--- src/rtl/music_recorder_pkg.sv ---
// Shared definitions for the music recorder: global mode encodings,
// default record geometry and the recorder state encoding.
package music_recorder_pkg;

  // Global operating modes; the recorder is only active in FREE
  localparam int unsigned STATE_WIDTH = 3;
  localparam logic [STATE_WIDTH-1:0] FREE     = 3'd0;
  localparam logic [STATE_WIDTH-1:0] AUTOPLAY = 3'd1;
  localparam logic [STATE_WIDTH-1:0] LEARNING = 3'd2;
  localparam logic [STATE_WIDTH-1:0] GAME     = 3'd3;

  // Default record geometry shared with the music memories
  localparam int unsigned NOTE_WIDTH_DEF = 8;
  localparam int unsigned DUR_WIDTH_DEF  = 8;
  localparam int unsigned DATA_WIDTH     = NOTE_WIDTH_DEF + DUR_WIDTH_DEF;
  localparam int unsigned MAX_DEPTH_BIT  = 10;

  // Recorder state encoding
  typedef enum logic [2:0] {
    REC_IDLE   = 3'd0,
    REC_ARMED  = 3'd1,
    REC_NOTE   = 3'd2,
    REC_COMMIT = 3'd3,
    REC_TERM   = 3'd4
  } rec_state_e;

  // True when the global mode allows recording
  function automatic logic is_free(input logic [STATE_WIDTH-1:0] st);
    return st == FREE;
  endfunction

endpackage

--- src/rtl/music_recorder_tick_gen.sv ---
// Duration-tick prescaler: one-cycle tick every TICK_DIV clocks,
// restartable with a synchronous clear so a new note starts a full tick.
module music_recorder_tick_gen #(
  parameter int unsigned TICK_DIV = 2_500_000
) (
  input  logic clk,
  input  logic rst,
  input  logic clr,
  output logic tick_c
);

  localparam int unsigned CNT_W = (TICK_DIV > 1) ? $clog2(TICK_DIV) : 1;
  localparam logic [CNT_W-1:0] CNT_LAST = CNT_W'(TICK_DIV - 1);

  logic [CNT_W-1:0] cnt_q, cnt_d;

  // Tick on terminal count; wrap on tick, restart on clear
  always_comb begin
    tick_c = (cnt_q == CNT_LAST);
    cnt_d  = cnt_q + CNT_W'(1);
    if (clr || tick_c) begin
      cnt_d = '0;
    end
  end

  // Counter register
  always_ff @(posedge clk or posedge rst) begin
    if (rst) begin
      cnt_q <= '0;
    end else begin
      cnt_q <= cnt_d;
    end
  end

endmodule

--- src/rtl/music_recorder.sv ---
// Keyboard recorder: times notes played in FREE mode and streams
// {note, duration} records plus a {0,0} terminator into a music memory.
// Optional feature macro: MUSIC_REC_REST_EN (also record silences as {0,dur}).
module music_recorder
  import music_recorder_pkg::*;
#(
  parameter int unsigned NOTE_WIDTH = NOTE_WIDTH_DEF,
  parameter int unsigned DUR_WIDTH  = DUR_WIDTH_DEF,
  parameter int unsigned TICK_DIV   = 2_500_000,
  parameter int unsigned DEPTH_BIT  = MAX_DEPTH_BIT
) (
  input  logic                            clk,
  input  logic                            rst,
  input  logic [STATE_WIDTH-1:0]          current_state,
  input  logic                            rec_start,
  input  logic                            rec_stop,
  input  logic [NOTE_WIDTH-1:0]           key_note,
  output logic                            write_en,
  output logic [NOTE_WIDTH+DUR_WIDTH-1:0] data_in,
  output logic [DEPTH_BIT-1:0]            wr_addr,
  output logic [DEPTH_BIT-1:0]            duration,
  output logic                            busy,
  output logic                            full
);

  localparam int unsigned REC_W = NOTE_WIDTH + DUR_WIDTH;
  localparam logic [DUR_WIDTH-1:0] DUR_MAX   = '1;
  localparam logic [DEPTH_BIT-1:0] ADDR_LAST = '1;

  rec_state_e             state_q, state_d;
  logic [NOTE_WIDTH-1:0]  note_q, note_d;
  logic [DUR_WIDTH-1:0]   dur_q, dur_d;
  logic                   stop_after_q, stop_after_d;
  logic                   write_en_q, write_en_d;
  logic [REC_W-1:0]       data_in_q, data_in_d;
  logic [DEPTH_BIT-1:0]   wr_addr_q, wr_addr_d;
  logic [DEPTH_BIT-1:0]   duration_q, duration_d;
  logic                   busy_q, busy_d;
  logic                   full_q, full_d;

  logic                   tick_c;
  logic                   tick_clr_c;
  logic                   stop_c;
  logic [DUR_WIDTH-1:0]   dur_inc_c;
  logic [DUR_WIDTH-1:0]   commit_dur_c;
  logic [DEPTH_BIT-1:0]   duration_inc_c;

  music_recorder_tick_gen #(
    .TICK_DIV (TICK_DIV)
  ) u_rec_tick_gen (
    .clk    (clk),
    .rst    (rst),
    .clr    (tick_clr_c),
    .tick_c (tick_c)
  );

  // Derived terms: stop request, tick-inclusive duration, saturating record count
  always_comb begin
    stop_c         = rec_stop || !is_free(current_state);
    dur_inc_c      = dur_q + DUR_WIDTH'(tick_c);
    commit_dur_c   = (dur_inc_c == '0) ? DUR_WIDTH'(1) : dur_inc_c;
    duration_inc_c = (duration_q == ADDR_LAST) ? duration_q : duration_q + DEPTH_BIT'(1);
  end

  // Recorder FSM: next state, capture and write strobes
  always_comb begin
    state_d      = state_q;
    note_d       = note_q;
    dur_d        = dur_q;
    stop_after_d = stop_after_q;
    write_en_d   = 1'b0;
    data_in_d    = data_in_q;
    wr_addr_d    = wr_addr_q;
    duration_d   = duration_q;
    full_d       = full_q;
    tick_clr_c   = 1'b0;

    unique case (state_q)
      REC_IDLE: begin
        if (rec_start && !stop_c) begin
          state_d      = REC_ARMED;
          wr_addr_d    = '0;
          duration_d   = '0;
          full_d       = 1'b0;
          stop_after_d = 1'b0;
        end
      end

      REC_ARMED: begin
        if (stop_c) begin
          state_d    = REC_TERM;
          write_en_d = 1'b1;
          data_in_d  = '0;
        end else if (key_note != '0) begin
          state_d    = REC_NOTE;
          note_d     = key_note;
          dur_d      = '0;
          tick_clr_c = 1'b1;
        end
      end

      REC_NOTE: begin
        dur_d = dur_inc_c;
        if (stop_c || (key_note != note_q) || (dur_inc_c == DUR_MAX)) begin
          state_d      = REC_COMMIT;
          write_en_d   = 1'b1;
          data_in_d    = {note_q, commit_dur_c};
          stop_after_d = stop_c;
        end
      end

      REC_COMMIT: begin
        wr_addr_d  = wr_addr_q + DEPTH_BIT'(1);
        duration_d = duration_inc_c;
        if (wr_addr_d == ADDR_LAST) begin
          // Last slot is kept for the terminator
          full_d     = 1'b1;
          state_d    = REC_TERM;
          write_en_d = 1'b1;
          data_in_d  = '0;
        end else if (stop_after_q || stop_c) begin
          state_d    = REC_TERM;
          write_en_d = 1'b1;
          data_in_d  = '0;
        end else begin
`ifdef MUSIC_REC_REST_EN
          state_d    = REC_NOTE;
          note_d     = key_note;
          dur_d      = '0;
          tick_clr_c = 1'b1;
`else
          if (key_note != '0) begin
            state_d    = REC_NOTE;
            note_d     = key_note;
            dur_d      = '0;
            tick_clr_c = 1'b1;
          end else begin
            state_d = REC_ARMED;
          end
`endif
        end
      end

      REC_TERM: begin
        duration_d   = duration_inc_c;
        stop_after_d = 1'b0;
        state_d      = REC_IDLE;
      end

      default: begin
        state_d = REC_IDLE;
      end
    endcase

    busy_d = (state_d != REC_IDLE);
  end

  // State and output registers
  always_ff @(posedge clk or posedge rst) begin
    if (rst) begin
      state_q      <= REC_IDLE;
      note_q       <= '0;
      dur_q        <= '0;
      stop_after_q <= 1'b0;
      write_en_q   <= 1'b0;
      data_in_q    <= '0;
      wr_addr_q    <= '0;
      duration_q   <= '0;
      busy_q       <= 1'b0;
      full_q       <= 1'b0;
    end else begin
      state_q      <= state_d;
      note_q       <= note_d;
      dur_q        <= dur_d;
      stop_after_q <= stop_after_d;
      write_en_q   <= write_en_d;
      data_in_q    <= data_in_d;
      wr_addr_q    <= wr_addr_d;
      duration_q   <= duration_d;
      busy_q       <= busy_d;
      full_q       <= full_d;
    end
  end

  assign write_en = write_en_q;
  assign data_in  = data_in_q;
  assign wr_addr  = wr_addr_q;
  assign duration = duration_q;
  assign busy     = busy_q;
  assign full     = full_q;

endmodule
--- config.mk ---
export PLATFORM = ihp-sg13g2
export DESIGN_NAME = music_recorder
export DESIGN_NICKNAME = d
export VERILOG_FILES = /design/src/rtl/music_recorder_pkg.sv /design/src/rtl/music_recorder_tick_gen.sv /design/src/rtl/music_recorder.sv
export SDC_FILE = /design/constraint.sdc
export NUM_CORES = 1
export LEC_CHECK = 0
export ABC_AREA = 1
export CAP_MARGIN = 20
export CORE_ASPECT_RATIO = 1.5
export CORE_UTILIZATION = 55
export CTS_CLUSTER_SIZE = 4
export DETAILED_ROUTE_END_ITERATION = 6
export DONT_BUFFER_PORTS = 1
export GPL_ROUTABILITY_DRIVEN = 0
export PLACE_DENSITY = 0.74
export SLEW_MARGIN = 20
export SYNTH_ARGS = -nofsm -noshare
export SYNTH_HDL_FRONTEND = slang
export SYNTH_SLANG_ARGS = --single-unit
--- constraint.sdc ---
create_clock -name clk -period 1.8 [get_ports clk]
set_input_delay 0.18 -clock clk [delete_from_list [all_inputs] [get_ports clk]]
set_output_delay 0.18 -clock clk [all_outputs]
set_load 0.05 [all_outputs]
## Word-level counts from Yosys, hierarchy flattened

Index checks and enable logic that the tools add are counted.
W data, S select, Z words.

| word-level totals | value |
|---|---|
| input bits | 15 |
| output and inout bits | 39 |
| register bits after elaboration | 81 |

| cells by class | value |
|---|---|
| $add $sub $neg | 4 |
| multiplexer cells | 44 |
| equal/unequal tests | 18 |
| reduce and logical (&&, ||, !) cells | 26 |

Operator list:

| cell | count |
|---|---|
| $mux W8 | 9 |
| $mux W16 | 4 |
| $pmux W16 S3 | 1 |
| $pmux W10 S2 | 2 |
| $pmux W8 S3 | 1 |
| $add A22 B1 Y22 const B | 1 |
| $eq A22 B22 Y1 const B | 1 |
| $mux W22 | 1 |
| $add A10 B1 Y10 const B | 2 |
| $eq A10 B10 Y1 const B | 2 |
| $mux W10 | 2 |
| $mux W3 | 6 |
| $ne A2 B2 Y1 const B | 8 |
| $pmux W8 S2 | 1 |
| $pmux W3 S4 | 1 |
| $reduce_and A4 Y1 | 3 |
| $mux W1 | 11 |
| $reduce_and A3 Y1 | 3 |
| $reduce_bool A3 Y1 | 3 |
| $add A8 B1 Y8 | 1 |
| $eq A8 B8 Y1 const B | 1 |
| $logic_not A8 Y1 | 1 |
| $ne A8 B8 Y1 | 1 |
| $reduce_bool A8 Y1 | 1 |
| 14 further kinds | 25 |

## Depth between registers and ports, before layout

Gate-level depths: netlist of the first run.

| depth | value |
|---|---|
| depth in word-level cells | 9 |
| mapped depth | 17 |
| mapped depth without buffers | 17 |

## Hierarchy

A second synthesis of the first run with hierarchy kept.

| unflattened totals | value |
|---|---|
| cell total of the unflattened synthesis | 482 |
| area total of the unflattened synthesis | 7344.7 sq um |

By module, submodules not included:

| module | area each (sq um) | cells an instance | sequential area each (sq um) | instances |
|---|---|---|---|---|
| music_recorder | 5483.1 | 363 | 2890.3 | 1 |
| music_recorder_tick_gen | 1861.6 | 119 | 1077.8 | 1 |

## Worst setup path before layout of the first run

No wires, ideal clock.

| timing path | value |
|---|---|
| path kind | reg2reg |
| from | register wr_addr_q[0] (netlist: wr_addr[0]) |
| to | register u_rec_tick_gen.cnt_q[19] |
| period minus slack after synthesis | 1.833 ns |
| arrival time | 1.707 ns |
| path buffers | 2 |
| setup slack | -0.033 ns |
| required time | 1.673 ns |
| stages on the path, launching flop included | 16 |
| path through | dfrbpq_1 -> nand3_1 -> nor2_2 -> nand2b_2 -> nand2b_1 -> nor2_1 -> nand2_1 -> xnor2_1 -> nand2_1 -> nand2_2 -> o21ai_1 -> nand2_2 -> nand2b_2 -> buf_8 -> buf_8 -> nor3_1 |

| between the ends | value |
|---|---|
| word-level cells in the longest chain between the ends | 6 |

RTL lines:

| item | RTL line | text |
|---|---|---|
| start: declaration | music_recorder.sv:36 | `logic [DEPTH_BIT-1:0] wr_addr_q, wr_addr_d;` |
| start signal: assignment | music_recorder.sv:178 | `wr_addr_q <= wr_addr_d;` |
| $add A10 B1 Y10 | music_recorder.sv:113 | `wr_addr_d = wr_addr_q + DEPTH_BIT'(1);` |
| $eq A10 B10 Y1 | music_recorder.sv:115 | `if (wr_addr_d == ADDR_LAST) begin` |
| $mux W1 | music_recorder.sv:115 |  |
| $pmux W1 S2 | music_recorder.sv:78 | `unique case (state_q)` |
| $logic_or A1 B1 Y1 | music_recorder_tick_gen.sv:21 | `if (clr \|\| tick_c) begin` |
| $mux W22 | music_recorder_tick_gen.sv:21 |  |
| via u_rec_tick_gen.cnt_d[19] | music_recorder_tick_gen.sv:15 | `logic [CNT_W-1:0] cnt_q, cnt_d;` |
| end signal: assignment | music_recorder_tick_gen.sv:31 | `cnt_q <= cnt_d;` |
| end: declaration | music_recorder_tick_gen.sv:15 |  |

The timed path passes the listed nets, and every way through them passes these cells.
A chain may end at the register's enable or synchronous reset.

## Worst setup path after layout of the first run

| timing path | value |
|---|---|
| from | register wr_addr_q[1] (netlist: wr_addr[1]) |
| to | register u_rec_tick_gen.cnt_q[13] |

Same word-level chain as after synthesis.

==> metrics.json, run 1 <==
{
  "maxSlewViolCount": {"value": 0},
  "metal4RoutedLength": {"value": 606, "unit": "um"},
  "grt_overflow": {"value": 0},
  "critical_path_required": {"value": 1980, "unit": "ps"},
  "mapped_nets": {"value": 504},
  "number_of_register_bits_inferred_by_synthesis": {"value": 81},
  "hp-class": {"value": "input port to flip-flop"},
  "finalSetupViolations": {"value": 0},
  "worst_vdd_ir": {"value": 11.4, "unit": "mV"},
  "final.period_utilization": {"value": 97.2, "unit": "%"},
  "drt_iter0_markers": {"value": 229},
  "finalWorstSetupSlack": {"value": 51.2, "unit": "ps"},
  "timing.clock.skew": {"value": 7.86, "unit": "ps"},
  "numClockSinks": {"value": 81},
  "power_per_cell_area": {"value": 776, "unit": "nW/um^2"},
  "slowest_stage": {"value": "sg13g2_dfrbpq_2"},
  "n_tap_cell": {"value": 0},
  "outcome": {"value": "finished with violations"},
  "critPathKind": {"value": "flip-flop to flip-flop"},
  "max_clock_freq": {"value": 572, "unit": "MHz"},
  "wl": {"value": 13700, "unit": "um"},
  "static_leak": {"value": 322, "unit": "nW"},
  "post_syn_instances": {"value": 489},
  "worstMarginPinSlew": {"value": 313, "unit": "ps"},
  "crit_path_end_kind": {"value": "flip-flop"},
  "antenna_violations_before_repair": {"value": 0},
  "die_height": {"value": 176, "unit": "um"},
  "post-route-drc-count": {"value": 0},
  "route.metal3.wl": {"value": 4980, "unit": "um"},
  "topRoutingLayerUsed": {"value": "Metal5"},
  "layout.cells.most_common_list": {"value": "91 x sg13g2_inv_1, 75 x sg13g2_dfrbpq_1, 69 x sg13g2_buf_1"},
  "avgSynthCellArea": {"value": 15.0, "unit": "sq um"},
  "wire_per_inst": {"value": 23.1, "unit": "um"},
  "cpPeakStageDelay": {"value": 190, "unit": "ps"},
  "first_global_vias": {"value": 3338},
  "synthesis.yosys.warnings": {"value": 1},
  "antenna_violating_nets_post_route": {"value": 0},
  "hold_viol_final": {"value": 0},
  "mappedNetlistArea": {"value": 7320, "unit": "sq um"},
  "clock_latency": {"value": 300, "unit": "ps"},
  "layout-area-overhead-vs-synth": {"value": 21.9, "unit": "%"},
  "drive_above_1_share": {"value": 14.5, "unit": "%"},
  "place_hpwl": {"value": 9900, "unit": "um"},
  "cts-root-buf": {"value": "sg13g2_buf_8"},
  "slew_headroom": {"value": 87.5, "unit": "%"},
  "violated_checks": {"value": "max-fanout violations"},
  "fp.dieArea": {"value": 22800, "unit": "sq um"},
  "pre_cts_ws": {"value": -9.19, "unit": "ps"},
  "worstPathCellList": {"value": "nand3_1 -> nor2_2 -> nand2b_2 -> nand2b_2 -> nor2_2 -> nand2_2 -> xnor2_1 -> nand2_2 -> nand2_2 -> o21ai_1 -> nand2_2 -> nand2b_2 -> buf_8 -> nor3_2"},
  "final.fill_count": {"value": 603},
  "cp-start-kind": {"value": "flip-flop"},
  "design.portCount": {"value": 54},
  "antenna-diode-count": {"value": 0},
  "grt_setup_unrepaired": {"value": "true"},
  "cts_tree": {"value": "done"},
  "detail_route.wirelength.metal2": {"value": 8100, "unit": "um"},
  "fanout_violations": {"value": 1},
  "initial_core_util": {"value": 56.0, "unit": "%"},
  "num-nets-final": {"value": 596},
  "global_route_wire_length_before_repair": {"value": 20700, "unit": "um"},
  "final.min_clock_period": {"value": 1750, "unit": "ps"},
  "grt.total_usage": {"value": 8.10, "unit": "%"},
  "final_common_cell": {"value": "sg13g2_inv_1"},
  "dominantRegCellSynth": {"value": "sg13g2_dfrbpq_1"},
  "design.core.area": {"value": 13100, "unit": "sq um"},
  "synth.lib_cells_used.distinct": {"value": 28},
  "via_count": {"value": 3630},
  "vias_per_cell": {"value": 6.11},
  "critPathMostFrequentCell": {"value": "sg13g2_nand2_2"},
  "fp-row-count": {"value": 37},
  "crit_arrival": {"value": 1920, "unit": "ps"},
  "path_clk_slew": {"value": 30, "unit": "ps"},
  "numCtsBuffers": {"value": 17},
  "cts_max_path_buffers": {"value": 2},
  "timing.critical_path.fanout_max": {"value": 8},
  "cap_violations": {"value": 0},
  "port_buffers": {"value": 0},
  "htree_levels": {"value": 4},
  "grt_start_max_net_pins": {"value": 17},
  "die-width": {"value": 129, "unit": "um"},
  "seq_area_frac_synth": {"value": 54.2, "unit": "%"},
  "drt_pass1_iterations": {"value": 4},
  "post-layout-total-power": {"value": 6.93, "unit": "mW"}
}
==> area by class of cell <==
class	instances	area [sq um]	area share, %
Sequential cell	81	3980	44.6
Multi-Input combinational cell	319	2980	33.3
Clock buffer	17	749	8.39
Timing Repair Buffer	81	693	7.76
Inverter	81	450	5.04
Clock inverter	15	81.6	0.914
==> metal layers <==
metal	up-vias	global-route usage, %
Metal2	1661	22.6
Metal3	110	10.9
Metal1	1857	-
Metal5	-	0
Metal4	2	0.0601
==> Yosys cell counts, types with 6 or more instances <==
| master | count | area share [%] |
|---|---|---|
| sg13g2_nor2_1 | 59 | 5.8 |
| sg13g2_nand2_1 | 76 | 7.5 |
| sg13g2_dfrbpq_1 | 81 | 54 |
| sg13g2_inv_1 | 80 | 5.9 |
| sg13g2_a21oi_1 | 10 | 1.2 |
| sg13g2_nand2_2 | 8 | 1.2 |
| sg13g2_o21ai_1 | 55 | 6.8 |
| sg13g2_nand3_1 | 28 | 3.5 |
| sg13g2_xnor2_1 | 7 | 1.4 |
| sg13g2_nand4_1 | 11 | 1.6 |
| sg13g2_a22oi_1 | 6 | 0.89 |
| sg13g2_nor3_1 | 31 | 3.8 |
==> report_power, final <==
| part | switching (mW) | internal (mW) |
|---|---|---|
| Combinational | 0.831 | 0.434 |
| Clock | 0.609 | 1.35 |
| Sequential | 0.500 | 3.20 |
==> worst paths after layout <==
path / cells after the start / to / startpoint / slack (ps)
setup / recovery: 14 / u_rec_tick_gen.cnt_q[13]$_DFF_PP0_ / wr_addr[1]$_DFFE_PP0P_ / 50
hold / removal: 2 / note_q[1]$_DFFE_PP0P_ / key_note[1] / 20
setup reg to reg: 14 / u_rec_tick_gen.cnt_q[13]$_DFF_PP0_ / wr_addr[1]$_DFFE_PP0P_ / 50
hold reg to reg: 1 / u_rec_tick_gen.cnt_q[0]$_DFF_PP0_ / u_rec_tick_gen.cnt_q[0]$_DFF_PP0_ / 290
max in group asynchronous: 3 / full$_DFFE_PP0P_ / rst / 1090
min in group asynchronous: 1 / u_rec_tick_gen.cnt_q[3]$_DFF_PP0_ / rst / 180
==> critical path: cells and delay by family, from the launching register on <==
kind	cells	cell delay, ps
AO/OA/AOI/OAI	1	180
flip-flops	1	190
buffers and inverters	1	120
AND/OR/NAND/NOR	11	1010
XOR/XNOR	1	130
==> state kept, by name, indices dropped and copies added, names as in the netlist <==
name                  cells
u_rec_tick_gen.cnt_q     22
duration                 10
dur_q                     8
full                      1
wr_addr                  10
stop_after_q              1
data_in                  16
note_q                    8
write_en                  1
state_q                   3
busy                      1
==> through the flow <==
stage / instances / hold WS, ps / utilization [%] / setup TNS [ps] / area, sq um
floorplan: 489 / 256 / - / -258 / 7360
global placement: 538 / 270 / 58.6 / 0 / 7670
detailed placement: 538 / 278 / 58.6 / -44.3 / 7670
CTS: 574 / 5.63 / 65.5 / 0 / 8570
global route: 594 / 15.3 / 68.2 / -3670 / 8930
finish: 594 / 23.1 / 68.2 / 0 / 8930
==> timing repair <==
action                     in CTS  in global routing
pin swaps                       2                 13
hold endpoints to repair        2                  0
hold buffers                    2                  0
gates resized for setup         3                 43
setup buffers                   2                 20
setup endpoints to repair       8                 62
==> cell families after synthesis <==
group	count (synthesis)	synth area share, %
xor+xnor	8	1.59
simple gates	239	27.7
flops	81	54.2
compound gates	72	9.11
buf+inv	89	7.43
(Power assumes the default switching activity.)
==> run 2, diff against run 1 <==
- ABC_AREA: 1 -> not set
==> run 2 against run 1 <==
The run still ends with max-fanout violations unresolved. Non-clock buffer count decreased by 26. Clock power decreased by 40%. Clock-buffer cell count unchanged. Critical path depth decreased by 7. Largest power group unchanged.
==> metrics.json, run 2 <==
{
  "fanout_violations": {"value": 1, "change": "unchanged"},
  "slew_headroom": {"value": 86.5, "unit": "%", "change": "was 87.5%"},
  "cts_max_path_buffers": {"value": 2, "change": "unchanged"},
  "synth.most_common_cell": {"value": "sg13g2_dfrbpq_1", "change": "unchanged"},
  "synthTopCellsByArea": {"value": "sg13g2_dfrbpq_1 55%, sg13g2_o21ai_1 5.9%, sg13g2_nor2_1 4.3%", "change": "was sg13g2_dfrbpq_1 54%, sg13g2_nand2_1 7.5%, sg13g2_o21ai_1 6.8%"},
  "crit_arrival": {"value": 1840, "unit": "ps", "change": "was 1920 ps"},
  "worstMarginPinSlew": {"value": 339, "unit": "ps", "change": "was 313 ps"},
  "timing.critical_path.fanout_max": {"value": 8, "change": "unchanged"},
  "global_route_wire_length_before_repair": {"value": 19500, "unit": "um", "change": "was 20700 um"},
  "hold_viol_final": {"value": 0, "change": "unchanged"},
  "mapped_nets": {"value": 431, "change": "was 504"},
  "finalSetupViolations": {"value": 0, "change": "unchanged"},
  "grt_start_max_net_pins": {"value": 17, "change": "unchanged"},
  "synthesis.yosys.warnings": {"value": 1, "change": "unchanged"},
  "final_common_cell": {"value": "sg13g2_dfrbpq_1", "change": "was sg13g2_inv_1"},
  "via_count": {"value": 3045, "change": "was 3630"},
  "final.setup.tns": {"value": 0, "unit": "ps", "change": "unchanged"},
  "die-width": {"value": 129, "unit": "um", "change": "about the same"},
  "largest_register_ff_count": {"value": 22, "change": "unchanged"},
  "fin_hold_ws": {"value": 36.7, "unit": "ps", "change": "was 23.1 ps"},
  "layout-area-overhead-vs-synth": {"value": 11.7, "unit": "%", "change": "was 21.9%"},
  "critical_path_required": {"value": 2020, "unit": "ps", "change": "was 1980 ps"},
  "maxSlewViolCount": {"value": 0, "change": "unchanged"},
  "final.period_utilization": {"value": 90.1, "unit": "%", "change": "was 97.2%"},
  "avgSynthCellArea": {"value": 17.4, "unit": "sq um", "change": "was 15.0 sq um"},
  "hp-class": {"value": "input port to async pin", "change": "was input port to flip-flop"},
  "numCtsBuffers": {"value": 17, "change": "unchanged"},
  "htree_levels": {"value": 4, "change": "unchanged"},
  "n_tap_cell": {"value": 0, "change": "unchanged"},
  "static_leak": {"value": 329, "unit": "nW", "change": "was 322 nW"},
  "design.core.area": {"value": 12700, "unit": "sq um", "change": "was 13100 sq um"},
  "synth_top_area_share": {"value": 54.8, "unit": "%", "change": "was 54.2%"},
  "num-nets-final": {"value": 492, "change": "was 596"},
  "synthTopCellsByCount": {"value": "81 x sg13g2_dfrbpq_1, 47 x sg13g2_o21ai_1, 43 x sg13g2_nor2_1", "change": "was 81 x sg13g2_dfrbpq_1, 80 x sg13g2_inv_1, 76 x sg13g2_nand2_1"},
  "antenna-diode-count": {"value": 0, "change": "unchanged"},
  "vias_per_cell": {"value": 6.21, "change": "was 6.11"},
  "grt_setup_unrepaired": {"value": "false", "change": "was true"},
  "antenna_violations_before_repair": {"value": 0, "change": "unchanged"},
  "synth.lib_cells_used.distinct": {"value": 26, "change": "was 28"},
  "wire_per_inst": {"value": 24.4, "unit": "um", "change": "was 23.1 um"},
  "seq_area_frac_synth": {"value": 54.8, "unit": "%", "change": "was 54.2%"},
  "cts-root-buf": {"value": "sg13g2_buf_4", "change": "was sg13g2_buf_8"},
  "swShare": {"value": 25.1, "unit": "%", "change": "was 28.0%"},
  "cap_violations": {"value": 0, "change": "unchanged"},
  "fp-row-count": {"value": 36, "change": "was 37"},
  "die_height": {"value": 176, "unit": "um", "change": "about the same"},
  "post_syn_instances": {"value": 416, "change": "was 489"},
  "regToRegSetupSlack": {"value": 180, "unit": "ps", "change": "was 50 ps"},
  "post-route-drc-count": {"value": 0, "change": "unchanged"},
  "drt_iter0_markers": {"value": 165, "change": "was 229"},
  "cts_tree": {"value": "done", "change": "unchanged"},
  "number_of_register_bits_inferred_by_synthesis": {"value": 81, "change": "unchanged"},
  "p_int": {"value": 3.85, "unit": "mW", "change": "was 4.99 mW"},
  "antenna_violating_nets_post_route": {"value": 0, "change": "unchanged"},
  "power.combinational.fraction": {"value": 16.3, "unit": "%", "change": "was 18.3%"},
  "finish.cell_count_without_fillers": {"value": 490, "change": "was 594"},
  "fp.dieArea": {"value": 22600, "unit": "sq um", "change": "was 22800 sq um"},
  "drive_above_1_share": {"value": 4.29, "unit": "%", "change": "was 14.5%"},
  "numClockSinks": {"value": 81, "change": "unchanged"},
  "max_clock_freq": {"value": 617, "unit": "MHz", "change": "was 572 MHz"},
  "place.detailed.instances": {"value": 450, "change": "was 538"},
  "post-layout-total-power": {"value": 5.14, "unit": "mW", "change": "was 6.93 mW"},
  "final.min_clock_period": {"value": 1620, "unit": "ps", "change": "was 1750 ps"},
  "netSwitchingPower": {"value": 1.29, "unit": "mW", "change": "was 1.94 mW"},
  "initial_core_util": {"value": 57.2, "unit": "%", "change": "was 56.0%"},
  "dominantRegCellSynth": {"value": "sg13g2_dfrbpq_1", "change": "unchanged"},
  "drt_pass1_iterations": {"value": 4, "change": "unchanged"},
  "mappedNetlistArea": {"value": 7240, "unit": "sq um", "change": "was 7320 sq um"},
  "power_per_cell_area": {"value": 636, "unit": "nW/um^2", "change": "was 776 nW/um^2"},
  "yosys.area.top_type": {"value": "sg13g2_dfrbpq_1", "change": "unchanged"},
  "critPathKind": {"value": "flip-flop to flip-flop", "change": "unchanged"},
  "cp-start-kind": {"value": "flip-flop", "change": "unchanged"},
  "grt_overflow": {"value": 0, "change": "unchanged"},
  "worst_vdd_ir": {"value": 6.71, "unit": "mV", "change": "was 11.4 mV"},
  "clock_latency": {"value": 340, "unit": "ps", "change": "was 300 ps"},
  "wl": {"value": 11900, "unit": "um", "change": "was 13700 um"},
  "design.portCount": {"value": 54, "change": "unchanged"},
  "first_global_vias": {"value": 3021, "change": "was 3338"},
  "place_hpwl": {"value": 9070, "unit": "um", "change": "was 9900 um"},
  "crit_path_end_kind": {"value": "flip-flop", "change": "unchanged"},
  "outcome": {"value": "finished with violations", "change": "unchanged"},
  "violated_checks": {"value": "max-fanout violations", "change": "unchanged"},
  "layout.cells.most_common_list": {"value": "81 x sg13g2_dfrbpq_1, 47 x sg13g2_o21ai_1, 47 x sg13g2_buf_1", "change": "was 91 x sg13g2_inv_1, 75 x sg13g2_dfrbpq_1, 69 x sg13g2_buf_1"},
  "clockPowerShare": {"value": 22.9, "unit": "%", "change": "was 28.3%"},
  "power.share.sequential": {"value": 60.8, "unit": "%", "change": "was 53.4%"},
  "post_cts_resized": {"value": 0, "change": "was 3"},
  "timing.clock.skew": {"value": 3.32, "unit": "ps", "change": "was 7.86 ps"},
  "largest-register": {"value": "u_rec_tick_gen.cnt_q", "change": "unchanged"},
  "port_buffers": {"value": 0, "change": "unchanged"},
  "grt.total_usage": {"value": 7.73, "unit": "%", "change": "was 8.10%"},
  "path_clk_slew": {"value": 30, "unit": "ps", "change": "about the same"}
}
run 2: changes by cell type after synthesis, moves of 9 or more:
cell	change
sg13g2_nor3_1	-20
sg13g2_mux2_1	+17
sg13g2_and2_1	+14
sg13g2_nand2_1	-34
sg13g2_nor2_1	-16
sg13g2_nand3_1	-9
sg13g2_xor2_1	+19
sg13g2_xnor2_1	+13
sg13g2_buf_1	+10
sg13g2_inv_1	-56
run 2: power by group through the flow:
stage	clock network (mW)	logic, mW	registers (mW)
finish	1.18	0.838	3.13
floorplan	0	0.410	3.36
CTS	1.20	0.845	3.13
global placement	0	0.804	3.15
global route	1.26	0.925	3.15
detailed placement	0	0.825	3.16
run 2: final cells by class:
| type | instances | area (sq um) |
|---|---|---|
| inverter | 24 | 131 |
| sequential | 81 | 3970 |
| fill | 625 | 4580 |
| multi-input combinational | 298 | 3050 |
| clock inverter | 15 | 81.6 |
| clock buffer | 17 | 392 |
| timing repair buffer | 55 | 472 |
run 2: metal layers:
| metal | wire length (um) | part of all wire (%) | global-route usage (%) | vias to the layer above |
|---|---|---|---|---|
| Metal5 | 0 | 0 | 0 | - |
| Metal4 | 218 | 1.8 | 0.101 | 0 |
| Metal3 | 4610 | 39 | 10.6 | 50 |
| Metal2 | 7120 | 60 | 21.3 | 1385 |
| Metal1 | - | - | - | 1610 |
run 2: kinds of logic (layout without fill, tap and decap cells):
kind of cell | count (synthesis) | count (layout) | synth area share (%)
DFF | 81 | 81 | 54.8
AOI/OAI and AO/OA | 67 | 67 | 8.92
muxes | 17 | 17 | 4.26
xor gates and xnor gates | 40 | 40 | 8.02
and+or+nand+nor | 174 | 174 | 20.9
buffers and inverters | 37 | 111 | 3.11
run 2: stage by stage:
stage / instance area, sq um / utilization, % / setup slack [ps]
2_1_floorplan: 7240 / - / 7.52
3_3_place_gp: 7490 / 59.1 / 240
3_5_place_dp: 7490 / 59.1 / 193
4_1_cts: 8090 / 63.9 / 181
5_1_grt: 8090 / 63.9 / 38.4
6_report: 8090 / 63.9 / 178
run 2: worst paths after layout:
path                                                    from                                 to  depth (start not counted)
setup / recovery           u_rec_tick_gen.cnt_q[0]$_DFF_PP0_             data_in[1]$_DFFE_PP0P_                          7
max in group asynchronous                                rst            duration[3]$_DFFE_PP0P_                          3
setup reg to reg           u_rec_tick_gen.cnt_q[0]$_DFF_PP0_             data_in[1]$_DFFE_PP0P_                          7
hold / removal                                           rst  u_rec_tick_gen.cnt_q[8]$_DFF_PP0_                          1
hold reg to reg                        note_q[1]$_DFFE_PP0P_             data_in[9]$_DFFE_PP0P_                          2
min in group clk                                 key_note[5]               state_q[0]$_DFF_PP0_                          3
run 2: timing repair:
| item | CTS | global route |
|---|---|---|
| hold buffers | 8 | 0 |
| endpoints found under the setup margin | 0 | 0 |
| setup buffers | 0 | 0 |
| hold endpoints to repair | 8 | 0 |
run 2: worst max-delay path: stages (launching register included):
cell,delay (ps)
sg13g2_dfrbpq_1,230
sg13g2_and4_2,250
sg13g2_and2_1,140
sg13g2_nand4_1,140
sg13g2_mux2_1,180
sg13g2_o21ai_1,170
sg13g2_inv_1,220
sg13g2_mux2_1,170
